===== config.mk =====
export PLATFORM = asap7
export DESIGN_NAME = subframe_sequencer_flat
export DESIGN_NICKNAME = d
export VERILOG_FILES = /design/src/rtl/subframe_sequencer_if.sv /design/src/rtl/subframe_sequencer.sv /design/src/flat_wrapper.sv
export SDC_FILE = /design/constraint.sdc
export NUM_CORES = 1
export LEC_CHECK = 0
export BUFFER_PORTS_ARGS = -buffer_cell BUFx4_ASAP7_75t_R
export CAP_MARGIN = 20
export CORE_ASPECT_RATIO = 2
export CORE_MARGIN = 1.2
export CORE_UTILIZATION = 45
export CORNER = BC
export DETAILED_ROUTE_END_ITERATION = 16
export HOLD_SLACK_MARGIN = 3.0
export PLACE_DENSITY = 0.67
export SLEW_MARGIN = 20
export SYNTH_ARGS = -nofsm -noshare
export SYNTH_HDL_FRONTEND = slang
export SYNTH_SLANG_ARGS = --single-unit

===== constraint.sdc =====
# times in ps, capacitances in fF
create_clock -name iClock -period 380 [get_ports iClock]
set_clock_uncertainty 10 [all_clocks]
set_input_delay 0 -clock iClock [delete_from_list [all_inputs] [get_ports iClock]]
set_output_delay 0 -clock iClock [all_outputs]
set_load 1 [all_outputs]

===== src/rtl/subframe_sequencer_if.sv =====
// Frame-control, decoder and PCM-output signal bundle around the subframe sequencer.
// slave = sequencer side, master = frame parser / decoder / PCM stage side.
interface subframe_sequencer_if;
    logic        iStart;
    logic [15:0] iBaseAddr;
    logic [3:0]  iNChannels;
    logic [15:0] iBlockSize;
    logic        oBusy;
    logic        oDone;

    logic        oDecReset;
    logic        oDecEnable;
    logic [19:0] oDecNSamples;
    logic        iDecSampleValid;
    logic        iDecFrameDone;
    logic [15:0] iDecSample;
    logic [15:0] iDecReadAddr;
    logic [15:0] oRamAddr;

    logic [15:0] oSample;
    logic [2:0]  oChannel;
    logic        oSampleValid;
    logic        iSampleReady;

    modport slave (
        input  iStart, iBaseAddr, iNChannels, iBlockSize,
        output oBusy, oDone,
        output oDecReset, oDecEnable, oDecNSamples, oRamAddr,
        input  iDecSampleValid, iDecFrameDone, iDecSample, iDecReadAddr,
        output oSample, oChannel, oSampleValid,
        input  iSampleReady
    );

    modport master (
        output iStart, iBaseAddr, iNChannels, iBlockSize,
        input  oBusy, oDone,
        input  oDecReset, oDecEnable, oDecNSamples, oRamAddr,
        output iDecSampleValid, iDecFrameDone, iDecSample, iDecReadAddr,
        input  oSample, oChannel, oSampleValid,
        output iSampleReady
    );
endinterface


===== src/rtl/subframe_sequencer.sv =====
// Runs one subframe decode per channel, rebasing decoder RAM reads and tagging samples with channel.
// Sample -> oSampleValid in 1 cycle via FIFO; decoder enable withheld at STALL_LEVEL occupancy.
module subframe_sequencer #(
    parameter int FIFO_DEPTH  = 4,
    parameter int STALL_LEVEL = 2
) (
    input  logic iClock,
    input  logic iReset,
    subframe_sequencer_if.slave bus
);
    localparam int AW = $clog2(FIFO_DEPTH);
    localparam int CW = AW + 1;

    typedef enum logic [2:0] {IDLE, DRESET, RUN, NEXT, DRAIN, DONE} state_t;

    state_t        state, state_nxt;
    logic [15:0]   chan_base;
    logic [15:0]   max_addr;
    logic [15:0]   block_size;
    logic [2:0]    chan;
    logic [2:0]    nch_m1;
    logic [2:0]    nch_m1_in;

    logic [18:0]   fifo_mem [FIFO_DEPTH];
    logic [AW-1:0] wr_ptr, rd_ptr;
    logic [CW-1:0] fifo_count;

    logic dec_reset, dec_en, busy, done;
    logic push, pop;

    // Zero channels is treated as one; anything beyond 8 clamps to the 3-bit tag range.
    always_comb begin
        nch_m1_in = 3'(bus.iNChannels - 4'd1);
        if (bus.iNChannels == 4'd0)
            nch_m1_in = 3'd0;
        else if (bus.iNChannels > 4'd8)
            nch_m1_in = 3'd7;
    end

    always_ff @(posedge iClock) begin
        if (iReset)
            state <= IDLE;
        else
            state <= state_nxt;
    end

    always_comb begin
        state_nxt = state;
        dec_reset = 1'b1;
        dec_en    = 1'b0;
        busy      = 1'b1;
        done      = 1'b0;
        case (state)
            IDLE: begin
                busy = 1'b0;
                if (bus.iStart)
                    state_nxt = DRESET;
            end
            DRESET: begin
                dec_en    = 1'b1;
                state_nxt = RUN;
            end
            RUN: begin
                dec_reset = 1'b0;
                dec_en    = (fifo_count < CW'(STALL_LEVEL));
                if (bus.iDecFrameDone && dec_en)
                    state_nxt = NEXT;
            end
            NEXT:    state_nxt = (chan == nch_m1) ? DRAIN : DRESET;
            DRAIN:   if (fifo_count == '0) state_nxt = DONE;
            DONE: begin
                busy      = 1'b0;
                done      = 1'b1;
                state_nxt = IDLE;
            end
            default: state_nxt = IDLE;
        endcase
    end

    always_ff @(posedge iClock) begin
        if (iReset) begin
            chan_base  <= '0;
            max_addr   <= '0;
            chan       <= '0;
            nch_m1     <= '0;
            block_size <= '0;
        end else begin
            case (state)
                IDLE: if (bus.iStart) begin
                    block_size <= bus.iBlockSize;
                    nch_m1     <= nch_m1_in;
                    chan_base  <= bus.iBaseAddr;
                    chan       <= '0;
                    max_addr   <= '0;
                end
                RUN: if (dec_en && (bus.iDecReadAddr > max_addr))
                    max_addr <= bus.iDecReadAddr;
                // Subframes are packed word-aligned, so the next one starts right after the last word read.
                NEXT: begin
                    chan_base <= chan_base + max_addr + 16'd1;
                    max_addr  <= '0;
                    if (chan != nch_m1)
                        chan <= chan + 3'd1;
                end
                default: ;
            endcase
        end
    end

    assign push = (state == RUN) && dec_en && bus.iDecSampleValid;
    assign pop  = (fifo_count != '0) && bus.iSampleReady;

    always_ff @(posedge iClock) begin
        if (push)
            fifo_mem[wr_ptr] <= {chan, bus.iDecSample};
    end

    always_ff @(posedge iClock) begin
        if (iReset) begin
            wr_ptr     <= '0;
            rd_ptr     <= '0;
            fifo_count <= '0;
        end else begin
            if (push) wr_ptr <= wr_ptr + AW'(1);
            if (pop)  rd_ptr <= rd_ptr + AW'(1);
            case ({push, pop})
                2'b10:   fifo_count <= fifo_count + CW'(1);
                2'b01:   fifo_count <= fifo_count - CW'(1);
                default: ;
            endcase
        end
    end

    a_no_overflow: assert property (@(posedge iClock) disable iff (iReset)
        !(push && !pop && (fifo_count == CW'(FIFO_DEPTH))));

    assign bus.oBusy        = busy;
    assign bus.oDone        = done;
    assign bus.oDecReset    = dec_reset;
    assign bus.oDecEnable   = dec_en;
    assign bus.oDecNSamples = {4'd0, block_size - 16'd1};
    assign bus.oRamAddr     = chan_base + bus.iDecReadAddr;
    assign bus.oSample      = fifo_mem[rd_ptr][15:0];
    assign bus.oChannel     = fifo_mem[rd_ptr][18:16];
    assign bus.oSampleValid = (fifo_count != '0);
endmodule


===== src/flat_wrapper.sv =====
// flat-port wrapper written by rule: the top's interface ports become plain ports
module subframe_sequencer_flat 
#(
    parameter int FIFO_DEPTH  = 4,
    parameter int STALL_LEVEL = 2
)
  (iClock, iReset, bus_iStart, bus_iBaseAddr, bus_iNChannels, bus_iBlockSize, bus_oBusy, bus_oDone, bus_oDecReset, bus_oDecEnable, bus_oDecNSamples, bus_oRamAddr, bus_iDecSampleValid, bus_iDecFrameDone, bus_iDecSample, bus_iDecReadAddr, bus_oSample, bus_oChannel, bus_oSampleValid, bus_iSampleReady);
  subframe_sequencer_if bus_i ();
  input  logic iClock;
  input  logic iReset;
  input wire logic [$bits(bus_i.iStart)-1:0] bus_iStart;
  input wire logic [$bits(bus_i.iBaseAddr)-1:0] bus_iBaseAddr;
  input wire logic [$bits(bus_i.iNChannels)-1:0] bus_iNChannels;
  input wire logic [$bits(bus_i.iBlockSize)-1:0] bus_iBlockSize;
  output wire logic [$bits(bus_i.oBusy)-1:0] bus_oBusy;
  output wire logic [$bits(bus_i.oDone)-1:0] bus_oDone;
  output wire logic [$bits(bus_i.oDecReset)-1:0] bus_oDecReset;
  output wire logic [$bits(bus_i.oDecEnable)-1:0] bus_oDecEnable;
  output wire logic [$bits(bus_i.oDecNSamples)-1:0] bus_oDecNSamples;
  output wire logic [$bits(bus_i.oRamAddr)-1:0] bus_oRamAddr;
  input wire logic [$bits(bus_i.iDecSampleValid)-1:0] bus_iDecSampleValid;
  input wire logic [$bits(bus_i.iDecFrameDone)-1:0] bus_iDecFrameDone;
  input wire logic [$bits(bus_i.iDecSample)-1:0] bus_iDecSample;
  input wire logic [$bits(bus_i.iDecReadAddr)-1:0] bus_iDecReadAddr;
  output wire logic [$bits(bus_i.oSample)-1:0] bus_oSample;
  output wire logic [$bits(bus_i.oChannel)-1:0] bus_oChannel;
  output wire logic [$bits(bus_i.oSampleValid)-1:0] bus_oSampleValid;
  input wire logic [$bits(bus_i.iSampleReady)-1:0] bus_iSampleReady;
  assign bus_i.iStart = bus_iStart;
  assign bus_i.iBaseAddr = bus_iBaseAddr;
  assign bus_i.iNChannels = bus_iNChannels;
  assign bus_i.iBlockSize = bus_iBlockSize;
  assign bus_oBusy = bus_i.oBusy;
  assign bus_oDone = bus_i.oDone;
  assign bus_oDecReset = bus_i.oDecReset;
  assign bus_oDecEnable = bus_i.oDecEnable;
  assign bus_oDecNSamples = bus_i.oDecNSamples;
  assign bus_oRamAddr = bus_i.oRamAddr;
  assign bus_i.iDecSampleValid = bus_iDecSampleValid;
  assign bus_i.iDecFrameDone = bus_iDecFrameDone;
  assign bus_i.iDecSample = bus_iDecSample;
  assign bus_i.iDecReadAddr = bus_iDecReadAddr;
  assign bus_oSample = bus_i.oSample;
  assign bus_oChannel = bus_i.oChannel;
  assign bus_oSampleValid = bus_i.oSampleValid;
  assign bus_i.iSampleReady = bus_iSampleReady;
  subframe_sequencer #(.FIFO_DEPTH(FIFO_DEPTH), .STALL_LEVEL(STALL_LEVEL)) u_core (.iClock(iClock), .iReset(iReset), .bus(bus_i));
endmodule

==> flow_summary.json, run 1 <==
{
  "cap_violations": 0,
  "start_util": 0.456,
  "rsz0062_at_grt": "no",
  "hp-class": "input port to flip-flop",
  "setup_tns_ps": 0,
  "globalRoute.totalOverflow": 0,
  "wl_m4_um": 172,
  "end_kind": "output pin",
  "dpl.hpwl_um": 1950,
  "post-route-min-period_ps": 362,
  "clock_latency_ps": 61,
  "max_slew_margin": 0.533,
  "worst_pin_slew_ps": 149,
  "p_per_area_mw_per_mm2": 16500,
  "antennaDiodeCount": 0,
  "antenna_left": 0,
  "numClockSinks": 142,
  "fillers": 1475,
  "crit_arrival_ps": 352,
  "cts_root_buffer": "BUFx8",
  "yosysUniqueCellTypes": 43,
  "syn_inst": 1014,
  "outcome": "finished clean",
  "drt_iter0_drc": 184,
  "htree_num_levels": 4,
  "synth_area_per_cell_um2": 0.125,
  "nNetsFinal": 1496,
  "areaGrowthSynthToFinish_pct": 35.1,
  "syn_area_um2": 127,
  "grt_pass1_vias": 9571,
  "dp_slack_ps": 70.3,
  "yosysWarnings": 1,
  "dr_wl_m3_um": 1640,
  "synth-main-ff-cell": "DFFHQNx1",
  "totalWireLength_um": 2850,
  "register_area_um2": 41.4,
  "synth-seq-cells": 142,
  "finalSetupViolations": 0,
  "cp.required_ps": 370,
  "p_leak_nw": 117,
  "period_share": 0.954,
  "path_class": "flip-flop to output pin",
  "die_w_um": 14.3,
  "drcViolationCount": 0,
  "cts.path.max_buffers": 2,
  "vdd_drop_max_v": 0.00509,
  "fp.dieArea_um2": 373,
  "worst_slack_ps": 17.7,
  "grt_max_degree": 48,
  "place_congestion": 0.529,
  "vias": 10028,
  "final_cell_mix": "322 x BUFx2, 141 x DFFHQNx1, 129 x BUFx4",
  "crit_path_start_kind": "flip-flop",
  "avgViaCountPerCell": 6.24,
  "final_layout_size_suffix_gt1_frac": 0.538,
  "cts-resized-gates": 0,
  "row_count": 87,
  "routedLengthm2_um": 960,
  "grt_first_pass_wirelength_um": 4420,
  "fin_util": 0.617,
  "max_freq_mhz": 2760,
  "top_layer_used": "M5",
  "critPathMaxFanout": 5,
  "path_clk_slew_ps": 10,
  "synth-async-reset-ratio": 0,
  "wl_per_cell_um": 1.78,
  "multiInputGateArea_um2": 75.0,
  "coreArea_um2": 278,
  "pin_count": 134,
  "drt-pass1-iter-count": 4,
  "timing_hold_violations_final": 0,
  "die_h_um": 26.1,
  "synth-seq-area-share": 0.327,
  "cts_made_buffers": 17,
  "cts_tree": "done",
  "slew_viol_final": 0,
  "portBuffers": 129,
  "final_common_cell": "BUFx2",
  "track_usage": 0.0911
}
[sequential cells by signal (all words and copies together), names as in the netlist, named ones only]
signal and cells:
u_core.chan_base 16, u_core.wr_ptr 2, u_core.nch_m1 3, u_core.block_size 16, u_core.chan 3, u_core.max_addr 16
u_core.state 3, u_core.fifo_mem 76, u_core.fifo_count 3, u_core.rd_ptr 2
[repair_timing]
item | in CTS | in global routing
endpoints found under the hold margin | 129 | 35
setup buffers | 0 | 0
hold buffers | 259 | 62
[final timing paths]
path                                    start                                end  slack [ps]  depth (start not counted)
max          u_core.chan_base[0]$_SDFFE_PP0P_                   bus_oRamAddr[14]          18                         12
min                         bus_iBlockSize[3]  u_core.block_size[3]$_SDFFE_PP0P_           3                          6
min reg2reg  u_core.fifo_mem[3][18]$_DFFE_PP_   u_core.fifo_mem[3][18]$_DFFE_PP_          37                          2
max reg2reg   u_core.max_addr[4]$_SDFFE_PP0P_    u_core.max_addr[0]$_SDFFE_PP0P_          43                         10
[stage by stage]
| step | total power [mW] | cell area (um^2) | cells | hold slack, ps |
|---|---|---|---|---|
| final | 2.83 | 171 | 1606 | 3.29 |
| after global routing | 2.91 | 171 | 1606 | 3.22 |
| after CTS | 2.83 | 167 | 1544 | -35.6 |
| after detailed placement | 1.91 | 140 | 1254 | 11.5 |
| after global placement | 1.90 | 140 | 1254 | 11.2 |
| after floorplan | 1.63 | 127 | 1017 | -7.16 |
[report_power, final]
group          leakage (nW)  internal (mW)  switching, mW
Sequential             21.3          0.768          0.110
Clock                  7.56          0.553          0.265
Combinational          88.2          0.720          0.413
Total                   117           2.04          0.787
[Yosys cell counts, drive strengths merged, types with 6 or more instances]
master / n / area [um^2]
DFFHQN: 142 / 41.4
AO21: 120 / 10.5
NOR2: 110 / 9.62
INV: 90 / 3.94
BUF: 78 / 6.34
NAND2: 77 / 6.74
OA21: 57 / 5.82
XNOR2: 54 / 8.68
AND3: 49 / 4.29
OA211: 48 / 5.60
XOR2: 34 / 5.45
AND2: 29 / 2.54
MAJ: 27 / 3.54
OR2: 18 / 1.57
OR3: 13 / 1.15
AOI21: 9 / 1.05
AO221: 7 / 1.04
AND4: 6 / 0.612
OAI22: 6 / 0.875
[worst max-delay path, stage by stage (launching register included)]
cell      delay (ps)
DFFHQNx1          49
INVx1              8
AND2x2            19
FAx1              21
INVx1             11
MAJx2             23
AO222x2           34
AO221x1           28
AO21x1            21
AND2x2            18
AO21x1            16
XOR2x2            24
BUFx4             17
[area by class of cell]
type,instances,area share
Sequential cell,142,0.242
Multi-Input combinational cell,703,0.438
Tap cell,174,0.0296
Inverter,90,0.0230
Timing Repair Buffer,462,0.220
Clock inverter,5,0.00357
Clock buffer,26,0.0426
Tie cell,4,0.00102
[kinds of logic (layout without fill, tap and decap cells)]
family          count (synthesis)  after routing  share of synthesized area
simple gates                  313            313                      0.221
compound gates                273            273                      0.229
buf+inv                       168            583                     0.0811
flops                         142            142                      0.327
xor+xnor                       88             88                      0.111
fa+ha+maj                      29             29                     0.0312
other cells                     1              4                   0.000345
[routing by layer]
metal / vias up / global-route usage
M2: 5371 / 0.162
M4: 83 / 0.0243
M7: - / 0
M3: 387 / 0.221
M5: 0 / 0.0298
M1: 4187 / -
M6: 0 / 0
No activity file was read; power rests on OpenSTA's default activity.
==> inputs of run 2 (changes only) <==
--- a/config.mk
+++ b/config.mk
@@ -13,7 +13,9 @@
 export CORNER = BC
 export DETAILED_ROUTE_END_ITERATION = 16
 export HOLD_SLACK_MARGIN = 3.0
+export MAX_ROUTING_LAYER = M5
 export PLACE_DENSITY = 0.67
+export RECOVER_POWER = 100
 export SLEW_MARGIN = 20
 export SYNTH_ARGS = -nofsm -noshare
 export SYNTH_HDL_FRONTEND = slang
==> flow_summary.json, run 2 (synthesis gave the netlist of run 1 again) <==
{
  "max_slew_margin": 0.269,
  "antenna_left": 0,
  "final_cell_mix": "333 x BUFx2, 142 x DFFHQNx1, 129 x BUFx4",
  "timing_hold_violations_final": 0,
  "p_per_area_mw_per_mm2": 16400,
  "coreArea_um2": 278,
  "totalWireLength_um": 2870,
  "critPathBufInv": 3,
  "path_class": "flip-flop to output pin",
  "cts.path.max_buffers": 2,
  "routedLengthm2_um": 991,
  "start_util": 0.456,
  "largest_reg_flops": 76,
  "crit_cells": 12,
  "vias": 9937,
  "numClockSinks": 142,
  "whs_path_depth": 6,
  "nNetsFinal": 1496,
  "fin_util": 0.615,
  "crit_path_top_delay_cell": "DFFHQNx1",
  "setup_tns_ps": 0,
  "track_usage": 0.120,
  "rsz0062_at_grt": "no",
  "wl_per_cell_um": 1.79,
  "slew_viol_final": 0,
  "max_freq_mhz": 2760,
  "portBuffers": 129,
  "dr_wl_m3_um": 1630,
  "end_kind": "output pin",
  "top_register": "u_core.fifo_mem",
  "register_area_um2": 41.4,
  "die_w_um": 14.3,
  "antennaDiodeCount": 0,
  "vdd_drop_max_v": 0.00540,
  "drcViolationCount": 0,
  "cts_tree": "done",
  "globalRoute.totalOverflow": 0,
  "drt_iter0_drc": 212,
  "htree_num_levels": 4,
  "fp.dieArea_um2": 373,
  "clock_latency_ps": 60,
  "grt_first_pass_wirelength_um": 4460,
  "avgViaCountPerCell": 6.19,
  "reg2reg_depth": 10,
  "worst_slack_ps": 17.1,
  "fillers": 1470,
  "p_leak_nw": 116,
  "crit_path_cell_trace": "INVx1 > AND2x2 > FAx1 > INVx1 > MAJx2 > AO222x2 > AO221x1 > AO21x1 > AND2x2 > AO21x1 > XOR2x2 > BUFx4",
  "period_share": 0.955,
  "reg2reg_slack_ps": 40,
  "crit_arrival_ps": 353,
  "outcome": "finished clean",
  "worst_pin_slew_ps": 234,
  "final_common_cell": "BUFx2",
  "dpl.hpwl_um": 1940,
  "die_h_um": 26.1,
  "final_layout_size_suffix_gt1_frac": 0.537,
  "cts_root_buffer": "BUFx8",
  "multiInputGateArea_um2": 75.0,
  "grt_pass1_vias": 9659,
  "path_clk_slew_ps": 10,
  "crit_path_start_kind": "flip-flop",
  "cp.required_ps": 370,
  "areaGrowthSynthToFinish_pct": 34.7,
  "wl_m4_um": 141,
  "cts_made_buffers": 17,
  "finalSetupViolations": 0,
  "drt-pass1-iter-count": 5,
  "crit_family": "compound AO/OA/AOI/OAI gates",
  "cap_violations": 0,
  "grt_max_degree": 48,
  "pin_count": 134,
  "max_stage_delay_ps": 49,
  "dp_slack_ps": 70.0,
  "hp-class": "input port to flip-flop",
  "post-route-min-period_ps": 363,
  "place_congestion": 0.555,
  "critPathMaxFanout": 5,
  "power_mw": 2.80,
  "row_count": 87
}
==> run 2: worst paths after layout <==
path / to / from
setup / recovery: bus_oRamAddr[14] / u_core.chan_base[0]$_SDFFE_PP0P_
hold / removal: u_core.fifo_mem[1][3]$_DFFE_PP_ / bus_iDecSample[3]
setup reg to reg: u_core.max_addr[11]$_SDFFE_PP0P_ / u_core.max_addr[4]$_SDFFE_PP0P_
hold reg to reg: u_core.fifo_mem[3][16]$_DFFE_PP_ / u_core.fifo_mem[3][16]$_DFFE_PP_
==> run 2: timing repair <==
item,in CTS,in global routing
hold endpoints to repair,127,38
gates resized for setup,0,0
setup buffers,0,0
hold buffers,257,65
==> run 2: report_power, final <==
group / internal, mW / total, mW / switching [mW] / leakage (nW)
combinational: 0.712 / 1.12 / 0.412 / 87.7
sequential: 0.768 / 0.877 / 0.109 / 21.2
clock: 0.534 / 0.802 / 0.268 / 7.36
total: 2.01 / 2.80 / 0.789 / 116
==> run 2: cell type report <==
class	count	area share
clock inverters	5	0.00393
inverters	90	0.0230
well taps	174	0.0297
multi-input cells	703	0.439
repair buffers	462	0.219
flip-flops and latches	142	0.242
tie cells	4	0.00102
clock buffers	25	0.0411
==> run 2: stage by stage <==
stage / cells / instance area (um^2) / hold slack [ps]
final: 1605 / 171 / 4.62
after CTS: 1540 / 166 / -34.8
after floorplan: 1017 / 127 / -7.16
after global placement: 1253 / 140 / 11.2
after global routing: 1605 / 171 / 3.13
after detailed placement: 1253 / 140 / 11.6
==> run 2: tightest hold or removal path: cells and delay by family <==
kind | cells | cell delay [ps]
AO/OA/AOI/OAI | 1 | 15
buffers and inverters | 5 | 68
==> run 2: metal layers <==
metal  global-route usage  part of all wire  vias to the layer above
M1                      -                 -                     4187
M2                  0.164              0.35                     5314
M3                  0.224              0.57                      349
M4                 0.0210             0.049                       87
M5                 0.0312             0.035                        0
M6                      -                 0                        0
M7                      -                 0                        -
==> inputs of run 3 (changes only) <==
--- a/config.mk
+++ b/config.mk
@@ -14,7 +14,7 @@
 export DETAILED_ROUTE_END_ITERATION = 16
 export HOLD_SLACK_MARGIN = 3.0
 export MAX_ROUTING_LAYER = M5
-export PLACE_DENSITY = 0.67
+export PLACE_DENSITY = 0.66
 export RECOVER_POWER = 100
 export SLEW_MARGIN = 20
 export SYNTH_ARGS = -nofsm -noshare
==> flow_summary.json, run 3 (synthesis gave the netlist of run 1 again) <==
{
  "crit_arrival_ps": 352,
  "cap_violations": 0,
  "drt_iter0_drc": 194,
  "r2r-start": "u_core.max_addr[5]$_SDFFE_PP0P_",
  "cts.path.max_buffers": 2,
  "portBuffers": 129,
  "wl_m4_um": 146,
  "p_leak_nw": 117,
  "hp-class": "input port to flip-flop",
  "final_cell_mix": "347 x BUFx2, 141 x DFFHQNx1, 129 x BUFx4",
  "avgViaCountPerCell": 6.22,
  "antenna_left": 0,
  "totalWireLength_um": 2910,
  "finalInstanceArea_um2": 172,
  "grt_first_pass_wirelength_um": 4460,
  "final_common_cell": "BUFx2",
  "outcome": "finished clean",
  "antennaDiodeCount": 0,
  "hold_start": "bus_iDecSample[3]",
  "reg2reg_slack_ps": 39,
  "fp.dieArea_um2": 373,
  "period_share": 0.954,
  "p_per_area_mw_per_mm2": 16500,
  "whs_path_depth": 6,
  "grt_pass1_vias": 9588,
  "place_area_um2": 140,
  "areaGrowthSynthToFinish_pct": 35.8,
  "timing_hold_violations_final": 0,
  "coreArea_um2": 278,
  "slew_viol_final": 0,
  "max_slew_margin": 0.507,
  "cts_made_buffers": 17,
  "fillers": 1414,
  "die_w_um": 14.3,
  "cts-resized-gates": 0,
  "nNetsFinal": 1510,
  "rsz0062_at_grt": "no",
  "numClockSinks": 142,
  "start_util": 0.456,
  "drt-pass1-iter-count": 4,
  "worst_slack_ps": 17.5,
  "place_congestion": 0.565,
  "max_freq_mhz": 2760,
  "finalSetupViolations": 0,
  "top_register": "u_core.fifo_mem",
  "crit_path_start_kind": "flip-flop",
  "cts_tree": "done",
  "path_clk_slew_ps": 10,
  "hold_end": "u_core.fifo_mem[2][3]$_DFFE_PP_",
  "clock_latency_ps": 61,
  "critPathMaxFanout": 5,
  "dp_slack_ps": 69.9,
  "worst_pin_slew_ps": 158,
  "die_h_um": 26.1,
  "htree_num_levels": 4,
  "dr_wl_m3_um": 1640,
  "cp.required_ps": 370,
  "routedLengthm2_um": 1030,
  "drcViolationCount": 0,
  "dpl.hpwl_um": 1940,
  "post-route-min-period_ps": 362,
  "reg2reg_depth": 10,
  "vdd_drop_max_v": 0.00495,
  "grt_max_degree": 48,
  "row_count": 87,
  "timing.rr.end": "u_core.max_addr[1]$_SDFFE_PP0P_",
  "pin_count": 134,
  "track_usage": 0.120,
  "wl_per_cell_um": 1.79,
  "vias": 10084,
  "setup_tns_ps": 0,
  "path_class": "flip-flop to output pin",
  "largest_reg_flops": 76,
  "globalRoute.totalOverflow": 0,
  "cts_root_buffer": "BUFx8",
  "end_kind": "output pin",
  "final_layout_size_suffix_gt1_frac": 0.543
}
-- run 3: changes by cell type in the layout (fill, tap and decap cells not counted) --
cell      change
DFFHQNx2      +1
DFFHQNx1      -1
BUFx2        +14
BUFx4f        +1
BUFx3         +1
INVx5         -1
BUFx12        +1
-- run 3: worst max-delay path by stage --
| stage | slack [ps] | from | to |
|---|---|---|---|
| floorplan | 109 | u_core.max_addr[7]$_SDFFE_PP0P_ | u_core.max_addr[7]$_SDFFE_PP0P_ |
| global placement | 73 | u_core.max_addr[4]$_SDFFE_PP0P_ | u_core.max_addr[0]$_SDFFE_PP0P_ |
| detailed placement | 70 | u_core.max_addr[4]$_SDFFE_PP0P_ | u_core.max_addr[2]$_SDFFE_PP0P_ |
| CTS | 13 | u_core.chan_base[0]$_SDFFE_PP0P_ | bus_oRamAddr[14] |
| global route | 4 | u_core.chan_base[0]$_SDFFE_PP0P_ | bus_oRamAddr[14] |
| finish | 18 | u_core.chan_base[0]$_SDFFE_PP0P_ | bus_oRamAddr[14] |
-- run 3: where the power goes --
part	switching [mW]	internal, mW	total [mW]
combinational	0.416	0.720	1.14
sequential	0.109	0.768	0.877
clock	0.268	0.560	0.828
total	0.793	2.05	2.84
-- run 3: what timing repair did --
action                    4_1_cts  5_1_grt
hold buffers                  261       75
hold endpoints to repair      129       37
setup buffers                   0        0
-- run 3: layer usage --
| metal | part of all wire | GRT usage | vias up |
|---|---|---|---|
| M7 | 0 | - | - |
| M6 | 0 | - | 0 |
| M5 | 0.033 | 0.0306 | 0 |
| M4 | 0.050 | 0.0217 | 82 |
| M3 | 0.56 | 0.220 | 385 |
| M2 | 0.35 | 0.170 | 5401 |
| M1 | - | - | 4216 |
-- run 3: cell type report --
| cell class | instances | area, um^2 | share of cell area |
|---|---|---|---|
| multi-input cells | 703 | 75.0 | 0.436 |
| flip-flops and latches | 142 | 41.4 | 0.241 |
| repair buffers | 476 | 38.5 | 0.224 |
| clock buffers | 28 | 7.45 | 0.0433 |
| well taps | 174 | 5.07 | 0.0295 |
| inverters | 90 | 3.94 | 0.0229 |
| clock inverters | 4 | 0.569 | 0.00330 |
| tie cells | 4 | 0.175 | 0.00102 |
-- run 3: critical path: stages (launching register included) --
cell and delay [ps]:
DFFHQNx1 48, INVx1 8, AND2x2 19, FAx1 21, INVx1 12, MAJx2 23, AO222x2 34, AO221x1 28
AO21x1 21, AND2x2 18, AO21x1 16, XOR2x2 24, BUFx4 17
-- run 3: metrics by stage --
step | total power, mW | hold WS [ps] | utilization | std cells
finish | 2.84 | 4.50 | 0.620 | 1621
global route | 2.93 | 2.54 | 0.620 | 1621
CTS | 2.83 | -32.7 | 0.601 | 1546
detailed placement | 1.91 | 11.4 | 0.503 | 1253
global placement | 1.90 | 11.2 | 0.503 | 1253
floorplan | 1.63 | -7.16 | - | 1017
